**src/rtl/i2c_master_if.sv**
```systemverilog
// i2c_master_if: host command/response port plus the open-drain SCL/SDA pair.
//
// Handshake: a command transfers on a rising clk edge where cmd_valid and
// cmd_ready are both high; the host holds cmd, cmd_data and cmd_nack stable
// while cmd_valid is high. There is no response back-pressure: rsp_valid is a
// single-cycle pulse and rsp_data/rsp_ack are meaningful in that cycle.
// fsm_state mirrors the controller state for debug and checkers.
interface i2c_master_if;
    logic       cmd_valid;
    logic       cmd_ready;
    logic [1:0] cmd;
    logic [7:0] cmd_data;
    logic       cmd_nack;
    logic       rsp_valid;
    logic [7:0] rsp_data;
    logic       rsp_ack;
    logic       busy;
    logic       scl_i;
    logic       sda_i;
    logic       scl_oe;
    logic       sda_oe;
    logic [2:0] fsm_state;

    modport master (
        input  cmd_valid, cmd, cmd_data, cmd_nack, scl_i, sda_i,
        output cmd_ready, rsp_valid, rsp_data, rsp_ack, busy, scl_oe, sda_oe, fsm_state
    );

    modport slave (
        output cmd_valid, cmd, cmd_data, cmd_nack, scl_i, sda_i,
        input  cmd_ready, rsp_valid, rsp_data, rsp_ack, busy, scl_oe, sda_oe, fsm_state
    );
endinterface

```
**src/rtl/i2c_master.sv**
```systemverilog
// i2c_master: byte-level I2C master. Executes START, STOP, WRITE and READ
// commands, one response per command, driving SCL/SDA via open-drain enables.
// Each bus step is one quarter of an SCL period (QDIV clk cycles).
// Optional macro I2C_MASTER_STRETCH_EN: honour slave clock stretching by
// holding the quarter counter in q1 until SCL is seen high.
module i2c_master #(
    parameter int unsigned QDIV = 125
) (
    input  logic         clk,
    input  logic         rst,
    i2c_master_if.master bus
);
    typedef enum logic [2:0] {
        S_IDLE  = 3'd0,
        S_START = 3'd1,
        S_BIT   = 3'd2,
        S_STOP  = 3'd3,
        S_RESP  = 3'd4
    } state_t;

    localparam logic [1:0] CMD_START = 2'b00;
    localparam logic [1:0] CMD_STOP  = 2'b01;
    localparam logic [1:0] CMD_WRITE = 2'b10;
    localparam logic [1:0] CMD_READ  = 2'b11;

    state_t      state, next_state;
    logic [15:0] qcnt;
    logic [1:0]  phase;
    logic [3:0]  bit_idx;
    logic [1:0]  cmd_r;
    logic [7:0]  data_r;
    logic        nack_r;
    logic [7:0]  rx_sh;
    logic [7:0]  rsp_data_r;
    logic        rsp_ack_r;
    logic        scl_oe_r, sda_oe_r;
    logic        scl_nxt, sda_nxt;
    logic        scl_s1, scl_s, sda_s1, sda_s;
    logic        accept, active, hold, qdone, last_q, drive_bit;
    logic [1:0]  np;
    logic [3:0]  nb;

    assign accept = (state == S_IDLE) && bus.cmd_valid;
    assign active = (state == S_START) || (state == S_BIT) || (state == S_STOP);

`ifdef I2C_MASTER_STRETCH_EN
    // A slave holding SCL low freezes the first cycle of q1.
    assign hold = active && (phase == 2'd1) && (qcnt == 16'd0) && !scl_s;
`else
    logic unused_scl;
    assign unused_scl = scl_s;
    assign hold = 1'b0;
`endif

    assign qdone  = active && !hold && (qcnt == 16'(QDIV - 1));
    assign last_q = qdone && (phase == 2'd3);

    // Upcoming phase and bit index, used to pre-compute registered line levels.
    assign np = phase + 2'd1;
    assign nb = (phase == 2'd3) ? bit_idx + 4'd1 : bit_idx;

    // Two-flop synchronizers; lines idle high through the pull-ups.
    always_ff @(posedge clk or negedge rst) begin
        if (!rst) begin
            scl_s1 <= 1'b1;
            scl_s  <= 1'b1;
            sda_s1 <= 1'b1;
            sda_s  <= 1'b1;
        end else begin
            scl_s1 <= bus.scl_i;
            scl_s  <= scl_s1;
            sda_s1 <= bus.sda_i;
            sda_s  <= sda_s1;
        end
    end

    // State register.
    always_ff @(posedge clk or negedge rst) begin
        if (!rst) state <= S_IDLE;
        else      state <= next_state;
    end

    // Next-state logic.
    always_comb begin
        next_state = state;
        case (state)
            S_IDLE: begin
                if (bus.cmd_valid) begin
                    case (bus.cmd)
                        CMD_START: next_state = S_START;
                        CMD_STOP:  next_state = S_STOP;
                        default:   next_state = S_BIT;
                    endcase
                end
            end
            S_START, S_STOP: if (last_q) next_state = S_RESP;
            S_BIT:           if (last_q && bit_idx == 4'd8) next_state = S_RESP;
            S_RESP:          next_state = S_IDLE;
            default:         next_state = S_IDLE;
        endcase
    end

    // Output logic: line levels for the quarter about to begin, plus status.
    always_comb begin
        scl_nxt   = scl_oe_r;
        sda_nxt   = sda_oe_r;
        if (cmd_r == CMD_WRITE) drive_bit = (nb < 4'd8) ? !data_r[3'd7 - nb[2:0]] : 1'b0;
        else                    drive_bit = (nb == 4'd8) && !nack_r;
        if (accept) begin
            case (bus.cmd)
                CMD_START: sda_nxt = 1'b0;
                CMD_STOP:  begin scl_nxt = 1'b1; sda_nxt = 1'b1; end
                CMD_WRITE: begin scl_nxt = 1'b1; sda_nxt = !bus.cmd_data[7]; end
                default:   begin scl_nxt = 1'b1; sda_nxt = 1'b0; end
            endcase
        end else if (qdone && next_state != S_RESP) begin
            case (state)
                S_START: begin
                    case (np)
                        2'd1:    scl_nxt = 1'b0;
                        2'd2:    sda_nxt = 1'b1;
                        2'd3:    scl_nxt = 1'b1;
                        default: ;
                    endcase
                end
                S_BIT: begin
                    case (np)
                        2'd0:    begin scl_nxt = 1'b1; sda_nxt = drive_bit; end
                        2'd1:    scl_nxt = 1'b0;
                        2'd3:    scl_nxt = 1'b1;
                        default: ;
                    endcase
                end
                S_STOP: begin
                    case (np)
                        2'd1:    scl_nxt = 1'b0;
                        2'd2:    sda_nxt = 1'b0;
                        default: ;
                    endcase
                end
                default: ;
            endcase
        end
    end

    assign bus.cmd_ready = (state == S_IDLE);
    assign bus.busy      = (state != S_IDLE);
    assign bus.rsp_valid = (state == S_RESP);
    assign bus.rsp_data  = rsp_data_r;
    assign bus.rsp_ack   = rsp_ack_r;
    assign bus.scl_oe    = scl_oe_r;
    assign bus.sda_oe    = sda_oe_r;
    assign bus.fsm_state = state;

    // Registered open-drain enables: each change lands on a quarter's first cycle.
    always_ff @(posedge clk or negedge rst) begin
        if (!rst) begin
            scl_oe_r <= 1'b0;
            sda_oe_r <= 1'b0;
        end else begin
            scl_oe_r <= scl_nxt;
            sda_oe_r <= sda_nxt;
        end
    end

    // Command capture, quarter/bit timing and receive datapath.
    always_ff @(posedge clk or negedge rst) begin
        if (!rst) begin
            cmd_r      <= 2'b00;
            data_r     <= 8'h00;
            nack_r     <= 1'b0;
            qcnt       <= 16'd0;
            phase      <= 2'd0;
            bit_idx    <= 4'd0;
            rx_sh      <= 8'h00;
            rsp_data_r <= 8'h00;
            rsp_ack_r  <= 1'b0;
        end else begin
            if (accept) begin
                cmd_r     <= bus.cmd;
                data_r    <= bus.cmd_data;
                nack_r    <= bus.cmd_nack;
                qcnt      <= 16'd0;
                phase     <= 2'd0;
                bit_idx   <= 4'd0;
                rsp_ack_r <= 1'b0;
            end else if (active && !hold) begin
                if (qdone) begin
                    qcnt  <= 16'd0;
                    phase <= phase + 2'd1;
                    if (phase == 2'd3) bit_idx <= bit_idx + 4'd1;
                end else begin
                    qcnt <= qcnt + 16'd1;
                end
            end
            // SDA is sampled on the last cycle of q2, while SCL is high.
            if (state == S_BIT && qdone && phase == 2'd2) begin
                if (bit_idx < 4'd8)          rx_sh     <= {rx_sh[6:0], sda_s};
                else if (cmd_r == CMD_WRITE) rsp_ack_r <= !sda_s;
            end
            if (state == S_BIT && last_q && bit_idx == 4'd8 && cmd_r == CMD_READ)
                rsp_data_r <= rx_sh;
        end
    end
endmodule

```
**src/flat_wrapper.sv**
```systemverilog
// flat-port wrapper written by rule: the top's interface ports become plain ports
module i2c_master_flat 
#(
    parameter int unsigned QDIV = 125
)
  (clk, rst, bus_cmd_valid, bus_cmd, bus_cmd_data, bus_cmd_nack, bus_scl_i, bus_sda_i, bus_cmd_ready, bus_rsp_valid, bus_rsp_data, bus_rsp_ack, bus_busy, bus_scl_oe, bus_sda_oe, bus_fsm_state);
  i2c_master_if bus_i ();
  input  logic clk;
  input  logic rst;
  input wire logic [$bits(bus_i.cmd_valid)-1:0] bus_cmd_valid;
  input wire logic [$bits(bus_i.cmd)-1:0] bus_cmd;
  input wire logic [$bits(bus_i.cmd_data)-1:0] bus_cmd_data;
  input wire logic [$bits(bus_i.cmd_nack)-1:0] bus_cmd_nack;
  input wire logic [$bits(bus_i.scl_i)-1:0] bus_scl_i;
  input wire logic [$bits(bus_i.sda_i)-1:0] bus_sda_i;
  output wire logic [$bits(bus_i.cmd_ready)-1:0] bus_cmd_ready;
  output wire logic [$bits(bus_i.rsp_valid)-1:0] bus_rsp_valid;
  output wire logic [$bits(bus_i.rsp_data)-1:0] bus_rsp_data;
  output wire logic [$bits(bus_i.rsp_ack)-1:0] bus_rsp_ack;
  output wire logic [$bits(bus_i.busy)-1:0] bus_busy;
  output wire logic [$bits(bus_i.scl_oe)-1:0] bus_scl_oe;
  output wire logic [$bits(bus_i.sda_oe)-1:0] bus_sda_oe;
  output wire logic [$bits(bus_i.fsm_state)-1:0] bus_fsm_state;
  assign bus_i.cmd_valid = bus_cmd_valid;
  assign bus_i.cmd = bus_cmd;
  assign bus_i.cmd_data = bus_cmd_data;
  assign bus_i.cmd_nack = bus_cmd_nack;
  assign bus_i.scl_i = bus_scl_i;
  assign bus_i.sda_i = bus_sda_i;
  assign bus_cmd_ready = bus_i.cmd_ready;
  assign bus_rsp_valid = bus_i.rsp_valid;
  assign bus_rsp_data = bus_i.rsp_data;
  assign bus_rsp_ack = bus_i.rsp_ack;
  assign bus_busy = bus_i.busy;
  assign bus_scl_oe = bus_i.scl_oe;
  assign bus_sda_oe = bus_i.sda_oe;
  assign bus_fsm_state = bus_i.fsm_state;
  i2c_master #(.QDIV(QDIV)) u_core (.clk(clk), .rst(rst), .bus(bus_i));
endmodule
```
**config.mk**
```make
export PLATFORM = ihp-sg13g2
export DESIGN_NAME = i2c_master_flat
export DESIGN_NICKNAME = d
export VERILOG_FILES = /design/src/rtl/i2c_master_if.sv /design/src/rtl/i2c_master.sv /design/src/flat_wrapper.sv
export SDC_FILE = /design/constraint.sdc
export NUM_CORES = 1
export LEC_CHECK = 0
export BUFFER_PORTS_ARGS = -buffer_cell sg13g2_buf_2
export CORE_ASPECT_RATIO = 0.9
export CORE_MARGIN = 30
export CORE_UTILIZATION = 55
export DETAILED_ROUTE_END_ITERATION = 6
export PLACE_DENSITY = 0.83
export SYNTH_ARGS = -nofsm -noshare
export SYNTH_HDL_FRONTEND = slang
export SYNTH_SLANG_ARGS = --single-unit
```
**constraint.sdc**
```tcl
create_clock -name clk -period 1.6 [get_ports clk]
set_clock_uncertainty 0.1 [all_clocks]
set_input_delay 0 -clock clk [delete_from_list [all_inputs] [get_ports clk]]
set_output_delay 0 -clock clk [all_outputs]
set_load 0.01 [all_outputs]
```
==> reports/metrics.cfg, run 1 <==
[status]
status=finished, violations left
violations=fanout limit

[routing]
firstDrtPassIters=4
via_per_inst=5.91
num_vias=2110
drt_wl_total_mm=8.78
final_antenna_net_count=0
drt-initial-drc-count=143
wire_per_inst_um=24.6
post-route-drc-count=0

[power_and_ir_drop]
powerDensity_mw_per_mm2=494
p_leak_nw=227
peakVddDrop_mv=3.21

[logic_synthesis]
synth_cells=267
synthTopCellsByArea=dfrbpq_1, mux2_1, nor2_1
netlist_area_mm2=0.00512
yosys-top-cells-count=dfrbpq_1, mux2_1, nor2_1, nand2_1, o21ai_1
synth.avg_cell_area_um2=19.2
yosys_warnings=1
synthDistinctLibCells=31
yosysTopAreaCell=dfrbpq_1
synth_nets=283
yosysSeqAreaShare_pct=54.5
synth_seq_cells=57
ys.flop_type=dfrbpq_1
synth_most_common_cell=dfrbpq_1
synth_top_area_share_pct=54.5

[timing]
worst_pin_slew_ns=0.261
fin_crit_sh_pct=96.4
fmax_mhz=648
min_period_ns=1.54
slew_violations=0
slew_headroom_pct=89.6
setup_viol=0
drv_fanout=1
rsz0062_at_grt=no
fin_tns_setup_ns=0
hold_viol=0

[floorplanning]
num_rows=24
pin_count=33
start_util_pct=55.7
die_area_mm2=0.0245
die_y_um=152
coreArea_mm2=0.00919
fp.dieW_um=162
taps=0

[global_routing]
gr-total-overflow=0
grt_use_total_pct=5.14
antenna_found_initial=0
grt.metal3_usage_pct=7.65
first_global_vias=2195
grt_start_max_net_pins=17
grt.busiest_layer=Metal2
use_metal4_pct=0
grt_first_pass_wirelength_mm=14.3
use_metal2_pct=13.5

[cts]
cts_max_level=4
clk_pin_slew_ns=0.03
cts_max_path_buffers=2
cts-buffers-inserted=17
cts_tree=done
clock_sinks=57
clk_latency_ns=0.33
root_buffer=buf_4

[finish]
final_area_mm2=0.00622
diodes=0
drive_above_1_share_pct=14.8
final_util_pct=67.7
area_growth_syn_to_layout_pct=21.4
layout.nets=368
fin_cells=357

[setup_path]
crit_fanout=8
r2r_start=u_core.bit_idx[0]
reg2reg_depth=7
ff2ff_setup_slack_ns=0.06
cp-start-kind=flip-flop
critical_path.startpoint=u_core.bit_idx[0]
worstPathRequired_ns=1.70
critPathCapture=u_core.bus.sda_oe
worstPathArrival_ns=1.65
reg2reg_to=u_core.bus.sda_oe
cp-end-kind=flip-flop
crit_type=flip-flop to flip-flop

[place]
place_area_mm2=0.00553
place.gp.congestion=0.490
io_buffers=31
dp_hpwl_mm=6.71
place_inst=317

[job]
drv_cap=0

[hold_path]
hp-class=input pin to flip-flop

## metrics by stage
| stage | power [mW] | hold WS (ns) | setup slack [ns] |
|---|---|---|---|
| 3_5_place_dp | 1.90 | 0.0193 | 0.0649 |
| 4_1_cts | 3.10 | 0.0420 | 0.0471 |
| 5_1_grt | 3.16 | 0.0498 | 0.0114 |
| 2_1_floorplan | 1.87 | -0.0492 | 0.110 |
| 6_report | 3.07 | 0.0525 | 0.0569 |
| 3_3_place_gp | 1.90 | 0.0187 | 0.101 |
## per-layer routing
metal / wire length (um) / share of wire (%) / up-vias
Metal4: 198 / 2.3 / 0
Metal5: 0 / 0 / -
Metal1: - / - / 1145
Metal3: 3510 / 40 / 40
Metal2: 5070 / 58 / 925
## cell usage in the layout, fill, tap and decap left out, types with 4 or more instances in the layout
cell type | Yosys | routed
nand2_1 | 17 | 17
and2_1 | 6 | 6
nor4_1 | 8 | 8
o21ai_1 | 15 | 15
a21oi_1 | 5 | 5
nor2_1 | 31 | 31
xnor2_1 | 8 | 8
xor2_1 | 10 | 10
buf_2 | 2 | 31
dlygate4sd3_1 | 0 | 14
nand2b_1 | 8 | 8
nand3_1 | 7 | 7
buf_1 | 10 | 33
a21o_1 | 4 | 4
nand4_1 | 5 | 5
buf_8 | 0 | 17
dfrbpq_1 | 57 | 57
mux2_1 | 34 | 34
nor3_1 | 13 | 13
inv_1 | 8 | 15
## timing repair
| item | in CTS | in global routing |
|---|---|---|
| hold endpoints to repair | 35 | 0 |
| gates resized for setup | 0 | 0 |
| hold buffers | 14 | 0 |
| endpoints found under the setup margin | 0 | 17 |
| setup buffers | 0 | 2 |
## state kept, by name, summed over array words and instances, names as in the netlist
name	count
u_core.data_r	8
u_core.bit_idx	4
u_core.cmd_r	2
u_core.bus.rsp_ack	1
u_core.bus.fsm_state	3
u_core.nack_r	1
u_core.qcnt	16
u_core.sda_s1	1
u_core.sda_s	1
u_core.bus.rsp_data	8
u_core.phase	2
u_core.bus.scl_oe	1
u_core.bus.sda_oe	1
u_core.rx_sh	8
## worst max-delay path: stages, from the launching register on
cell and delay, ns:
dfrbpq_1 0.28, buf_1 0.20, mux2_1 0.21, mux4_1 0.19, nor3_1 0.10, nor4_1 0.07, nor4_1 0.16, nand2b_1 0.11
## where the power goes
group	total, mW	internal (mW)	switching [mW]
sequential	1.85	1.85	0.000501
clock	1.17	0.763	0.405
combinational	0.0594	0.0311	0.0282
total	3.07	2.64	0.433
## worst min-delay path by stage
stage               from  cells after the start             to  slack [ns]
2_1_floorplan  bus_sda_i                      1  u_core.sda_s1       -0.05
3_3_place_gp   bus_sda_i                      2  u_core.sda_s1        0.02
3_5_place_dp   bus_sda_i                      2  u_core.sda_s1        0.02
4_1_cts        bus_sda_i                      3  u_core.sda_s1        0.04
5_1_grt        bus_sda_i                      3  u_core.sda_s1        0.05
6_report       bus_sda_i                      3  u_core.sda_s1        0.05
## cells by family (layout without fill, tap and decap cells)
| kind of cell | after synthesis | count (layout) | share of synthesized area (%) |
|---|---|---|---|
| simple gates | 109 | 109 | 18.9 |
| compound gates | 26 | 26 | 5.03 |
| flops | 57 | 57 | 54.5 |
| buf+inv | 21 | 111 | 2.90 |
| mux | 36 | 36 | 13.5 |
| xor+xnor | 18 | 18 | 5.10 |
## area by class of cell
| class | instances | area (um^2) |
|---|---|---|
| timing repair buffer | 79 | 773 |
| clock inverter | 7 | 38.1 |
| fill | 443 | 2970 |
| sequential | 57 | 2790 |
| multi-input combinational | 189 | 2180 |
| clock buffer | 17 | 392 |
| inverter | 8 | 43.5 |
(Power assumes the default switching activity.)
==> inputs of run 2 (changes only) <==
--- a/config.mk
+++ b/config.mk
@@ -9,6 +9,7 @@
 export CORE_ASPECT_RATIO = 0.9
 export CORE_MARGIN = 30
 export CORE_UTILIZATION = 55
+export CTS_BUF_LIST = sg13g2_buf_16
 export DETAILED_ROUTE_END_ITERATION = 6
 export PLACE_DENSITY = 0.83
 export SYNTH_ARGS = -nofsm -noshare
==> run 2 against run 1 <==
Compared with the run above:
- the flow still finishes with violations (fanout limit)
- via count increased by 2.6%
- first-iteration DRC count increased by 10%
- sequential power about the same
- flip-flop and latch count unchanged
- final cell count decreased by 0.56%
- setup slack about the same
- critical path depth unchanged
- die area unchanged
- critical path type unchanged
- largest power group is now the clock network
==> reports/metrics.cfg, run 2 (synthesized netlist as in run 1, its figures left out) <==
[status]
status=finished, violations left  ; unchanged
violations=fanout limit  ; unchanged

[global_routing]
grt_use_total_pct=5.31  ; was 5.14%
antenna_found_initial=0  ; unchanged
use_metal2_pct=14.2  ; was 13.5%
gr-total-overflow=0  ; unchanged
grt_first_pass_wirelength_mm=14.5  ; was 14.3 mm
use_metal4_pct=0  ; unchanged
first_global_vias=2177  ; was 2195
grt.busiest_layer=Metal2  ; unchanged
grt_start_max_net_pins=17  ; unchanged
grt.metal3_usage_pct=7.68  ; was 7.65%

[setup_path]
worstPathArrival_ns=1.54  ; was 1.65 ns
reg2reg_depth=7  ; unchanged
r2r_start=u_core.bit_idx[0]  ; unchanged
cp-start-kind=flip-flop  ; unchanged
crit_type=flip-flop to flip-flop  ; unchanged
crit_fanout=8  ; unchanged
worstPathRequired_ns=1.59  ; was 1.70 ns
ff2ff_setup_slack_ns=0.06  ; about the same
cp-end-kind=flip-flop  ; unchanged
reg2reg_to=u_core.bus.sda_oe  ; unchanged

[finish]
final_cell_mix=dfrbpq_1, mux2_1, buf_1  ; unchanged
area_growth_syn_to_layout_pct=28.2  ; was 21.4%
final_common_cell=dfrbpq_1  ; unchanged
regMostFlops=u_core.qcnt  ; unchanged
diodes=0  ; unchanged
final_area_mm2=0.00657  ; was 0.00622 mm^2
nFillCells=408  ; was 443
final_util_pct=71.5  ; was 67.7%
drive_above_1_share_pct=14.9  ; was 14.8%
layout.nets=366  ; was 368
fin_cells=355  ; was 357
largest_reg_flops=16  ; unchanged

[cts]
clock_sinks=57  ; unchanged
clk_latency_ns=0.21  ; was 0.33 ns
clk_pin_slew_ns=0.02  ; was 0.03 ns
cts_resized=0  ; unchanged
root_buffer=buf_16  ; was buf_4
cts_max_level=4  ; unchanged
cts_max_path_buffers=2  ; unchanged
cts_tree=done  ; unchanged
cts-buffers-inserted=17  ; unchanged

[routing]
post-route-drc-count=0  ; unchanged
final_antenna_net_count=0  ; unchanged
drt_wl_total_mm=9.04  ; was 8.78 mm
firstDrtPassIters=4  ; unchanged
via_per_inst=6.10  ; was 5.91
num_vias=2165  ; was 2110
drt-initial-drc-count=158  ; was 143
wire_per_inst_um=25.5  ; was 24.6 um

[timing]
rsz0062_at_grt=no  ; unchanged
fin_tns_setup_ns=0  ; unchanged
finalHoldWorstSlack_ns=0.0452  ; was 0.0525 ns
setup_viol=0  ; unchanged
fin_crit_sh_pct=96.4  ; about the same
worst_pin_slew_ns=0.259  ; was 0.261 ns
drv_fanout=1  ; unchanged
setup_ws_ns=0.0574  ; was 0.0569 ns
slew_headroom_pct=89.7  ; was 89.6%
min_period_ns=1.54  ; about the same
fmax_mhz=648  ; about the same
slew_violations=0  ; unchanged
hold_viol=0  ; unchanged

[floorplanning]
pin_count=33  ; unchanged
coreArea_mm2=0.00919  ; unchanged
taps=0  ; unchanged
start_util_pct=55.7  ; unchanged
num_rows=24  ; unchanged
die_area_mm2=0.0245  ; unchanged
fp.dieW_um=162  ; unchanged
die_y_um=152  ; unchanged

[place]
place.gp.congestion=0.490  ; unchanged
place_area_mm2=0.00553  ; unchanged
dp_hpwl_mm=6.71  ; unchanged
pre_cts_ws_ns=0.0649  ; unchanged
place_inst=317  ; unchanged
io_buffers=31  ; unchanged

[hold_path]
hp-class=input pin to flip-flop  ; unchanged
holdCritStartpoint=bus_cmd_valid  ; was bus_sda_i
hold-path-endpoint=u_core.bus.fsm_state[1]  ; was u_core.sda_s1
holdPathStages=4  ; was 3

[power_and_ir_drop]
power_mw=3.98  ; was 3.07 mW
peakVddDrop_mv=24.2  ; was 3.21 mV
powerDensity_mw_per_mm2=606  ; was 494 mW/mm^2
p_leak_nw=218  ; was 227 nW

[job]
drv_cap=0  ; unchanged

## run 2: final cells by class
class	count	area [um^2]	share of cell area (%)
Clock buffer	17	771	11.7
Multi-Input combinational cell	189	2180	33.2
Inverter	8	43.5	0.663
Timing Repair Buffer	77	740	11.3
Sequential cell	57	2790	42.5
Clock inverter	7	38.1	0.580
## run 2: critical path: stages, from the launching register on
cell,delay (ns)
dfrbpq_1,0.28
buf_1,0.20
mux2_1,0.21
mux4_1,0.19
nor3_1,0.10
nor4_1,0.07
nor4_1,0.17
nand2b_1,0.11
## run 2: how the worst max path moves through the flow
| stage | from | to | slack, ns | cells after the start |
|---|---|---|---|---|
| after floorplan | u_core.bus.fsm_state[1] | u_core.bus.rsp_data[0] | 0.11 | 6 |
| after global placement | u_core.qcnt[4] | u_core.bus.rsp_data[0] | 0.10 | 6 |
| after detailed placement | u_core.bit_idx[0] | u_core.bus.sda_oe | 0.06 | 7 |
| after CTS | u_core.bit_idx[0] | u_core.bus.sda_oe | 0.06 | 7 |
| after global routing | u_core.bus.fsm_state[0] | u_core.bus.sda_oe | 0.005 | 7 |
| final | u_core.bit_idx[0] | u_core.bus.sda_oe | 0.06 | 7 |
## run 2: where the power goes
| part | total [mW] | internal (mW) | switching [mW] |
|---|---|---|---|
| clock | 2.07 | 1.54 | 0.531 |
| combinational | 0.0560 | 0.0285 | 0.0275 |
| sequential | 1.85 | 1.85 | 0.000509 |
## run 2: repair_timing
action,4_1_cts,5_1_grt
setup buffers,0,2
endpoints found under the hold margin,14,0
hold buffers,12,0
endpoints found under the setup margin,0,17
## run 2: metal layers
| layer | up-vias | wire length (um) |
|---|---|---|
| Metal5 | - | 0 |
| Metal4 | 0 | 220 |
| Metal3 | 58 | 3560 |
| Metal2 | 961 | 5260 |
| Metal1 | 1146 | - |
==> inputs of run 3 (changes only) <==
--- a/config.mk
+++ b/config.mk
@@ -6,12 +6,12 @@
 export NUM_CORES = 1
 export LEC_CHECK = 0
 export BUFFER_PORTS_ARGS = -buffer_cell sg13g2_buf_2
-export CORE_ASPECT_RATIO = 0.9
+export CORE_ASPECT_RATIO = 0.75
 export CORE_MARGIN = 30
 export CORE_UTILIZATION = 55
 export CTS_BUF_LIST = sg13g2_buf_16
 export DETAILED_ROUTE_END_ITERATION = 6
-export PLACE_DENSITY = 0.83
+export PLACE_DENSITY = 0.78
 export SYNTH_ARGS = -nofsm -noshare
 export SYNTH_HDL_FRONTEND = slang
 export SYNTH_SLANG_ARGS = --single-unit
==> run 3 against run 2 <==
Compared with the run above:
- the flow still finishes with violations (fanout limit)
- final cell count up 0.28%
- sequential power is essentially flat
- wire length is 4.4% higher
- critical path type unchanged
==> reports/metrics.cfg, run 3 (synthesized netlist as in run 1, its figures left out) <==
[cts]
clk_pin_slew_ns=0.02  ; about the same
cts_max_level=4  ; unchanged
cts_tree=done  ; unchanged
root_buffer=buf_16  ; unchanged
clk_latency_ns=0.21  ; about the same
cts_max_path_buffers=2  ; unchanged
cts-buffers-inserted=17  ; unchanged
clock_sinks=57  ; unchanged

[timing]
fin_tns_setup_ns=0  ; unchanged
hold_viol=0  ; unchanged
slew_headroom_pct=90.1  ; was 89.7%
slew_violations=0  ; unchanged
fmax_mhz=664  ; was 648 MHz
min_period_ns=1.51  ; was 1.54 ns
worst_pin_slew_ns=0.248  ; was 0.259 ns
fin_crit_sh_pct=94.1  ; was 96.4%
drv_fanout=1  ; unchanged
setup_viol=0  ; unchanged

[setup_path]
worstPathRequired_ns=1.59  ; about the same
crit_fanout=5  ; was 8
worstPathArrival_ns=1.49  ; was 1.54 ns
crit_type=flip-flop to flip-flop  ; unchanged
cp-start-kind=flip-flop  ; unchanged
cp-end-kind=flip-flop  ; unchanged

[finish]
diodes=0  ; unchanged
multiInputGateArea_mm2=0.00218  ; unchanged
nFillCells=389  ; was 408
final_common_cell=dfrbpq_1  ; unchanged
regArea_mm2=0.00279  ; unchanged
regMostFlops=u_core.qcnt  ; unchanged
area_growth_syn_to_layout_pct=28.8  ; was 28.2%
fin_cells=356  ; was 355
final_cell_mix=dfrbpq_1, mux2_1, buf_2  ; was dfrbpq_1, mux2_1, buf_1
largest_reg_flops=16  ; unchanged
drive_above_1_share_pct=15.7  ; was 14.9%
layout.nets=367  ; was 366

[power_and_ir_drop]
clockPowerShare_pct=52.2  ; was 52.1%
intPower_mw=3.42  ; about the same
peakVddDrop_mv=5.10  ; was 24.2 mV
netSwitchingFraction_pct=14.4  ; was 14.0%
pwr-share-seq_pct=46.3  ; was 46.5%
powerDensity_mw_per_mm2=606  ; about the same
p_comb_share_pct=1.5  ; was 1.4%
p_switching_mw=0.575  ; was 0.559 mW
p_leak_nw=222  ; was 218 nW

[floorplanning]
pin_count=33  ; unchanged
taps=0  ; unchanged
fp.dieW_um=171  ; was 162 um
die_y_um=144  ; was 152 um
die_area_mm2=0.0246  ; was 0.0245 mm^2
start_util_pct=55.5  ; was 55.7%
coreArea_mm2=0.00922  ; was 0.00919 mm^2
num_rows=22  ; was 24

[status]
status=finished, violations left  ; unchanged
violations=fanout limit  ; unchanged

[place]
dp_hpwl_mm=6.58  ; was 6.71 mm
io_buffers=31  ; unchanged
place.gp.congestion=0.501  ; was 0.490
place_inst=316  ; was 317

[routing]
via_per_inst=6.25  ; was 6.10
num_vias=2224  ; was 2165
post-route-drc-count=0  ; unchanged
firstDrtPassIters=4  ; unchanged
wire_per_inst_um=26.5  ; was 25.5 um
drt-initial-drc-count=94  ; was 158
final_antenna_net_count=0  ; unchanged
drt_wl_total_mm=9.43  ; was 9.04 mm

[global_routing]
antenna_found_initial=0  ; unchanged
grt_start_max_net_pins=17  ; unchanged
first_global_vias=2323  ; was 2177
grt_use_total_pct=5.47  ; was 5.31%
grt_first_pass_wirelength_mm=14.8  ; was 14.5 mm
gr-total-overflow=0  ; unchanged

[hold_path]
hp-class=flip-flop to flip-flop  ; was input pin to flip-flop

[job]
drv_cap=0  ; unchanged

-- run 3: area by class of cell --
type / instances / share of cell area, %
multi-input cells: 189 / 33.1
inverters: 8 / 0.660
repair buffers: 78 / 11.7
flip-flops and latches: 57 / 42.3
clock buffers: 17 / 11.7
clock inverters: 7 / 0.578
-- run 3: final timing paths --
| check | startpoint | to | slack (ns) | cells past startpoint |
|---|---|---|---|---|
| min in group asynchronous | rst | u_core.rx_sh[7] | 0.27 | 2 |
| min reg2reg | u_core.sda_s1 | u_core.sda_s | 0.09 | 0 |
| max in group asynchronous | rst | u_core.bus.scl_oe | 0.63 | 4 |
| min | u_core.sda_s1 | u_core.sda_s | 0.09 | 0 |
| max reg2reg | u_core.qcnt[2] | u_core.bus.sda_oe | 0.09 | 7 |
| max | u_core.qcnt[2] | u_core.bus.sda_oe | 0.09 | 7 |
-- run 3: worst max-delay path: stages, from the launching register on --
cell,delay [ns]
dfrbpq_1,0.20
nand3_1,0.10
or4_1,0.24
nor3_2,0.21
buf_2,0.17
a21oi_1,0.10
nor4_1,0.16
nand2b_1,0.10
-- run 3: power by group through the flow --
| stage | combinational [mW] | clock, mW | sequential [mW] |
|---|---|---|---|
| after floorplan | 0.00181 | 0 | 1.86 |
| after global placement | 0.0374 | 0 | 1.86 |
| after detailed placement | 0.0384 | 0 | 1.86 |
| after CTS | 0.0596 | 2.11 | 1.85 |
| after global routing | 0.0646 | 2.16 | 1.85 |
| final | 0.0601 | 2.09 | 1.85 |
-- run 3: metal layers --
metal	global-route usage, %	routed length (um)	vias to the layer above
Metal5	0	0	-
Metal4	0.131	175	0
Metal3	8.59	4210	29
Metal2	13.8	5040	1044
Metal1	-	-	1151
-- run 3: timing repair --
item / 4_1_cts / 5_1_grt
setup buffers: 0 / 2
resized for setup: 0 / 2
endpoints found under the setup margin: 0 / 10
hold endpoints to repair: 17 / 0
hold buffers: 14 / 0
-- run 3: per-stage QoR --
step           area [um^2]  hold WS [ns]  util (%)  worst slack [ns]  power, mW
2_1_floorplan         5120       -0.0492         -             0.110       1.87
3_3_place_gp          5520       0.00868      59.9             0.135       1.90
3_5_place_dp          5520       0.00889      59.9            0.0946       1.90
4_1_cts               6560        0.0917      71.2            0.0399       4.02
5_1_grt               6600        0.0991      71.5           -0.0122       4.08
6_report              6600        0.0912      71.5            0.0949       4.00
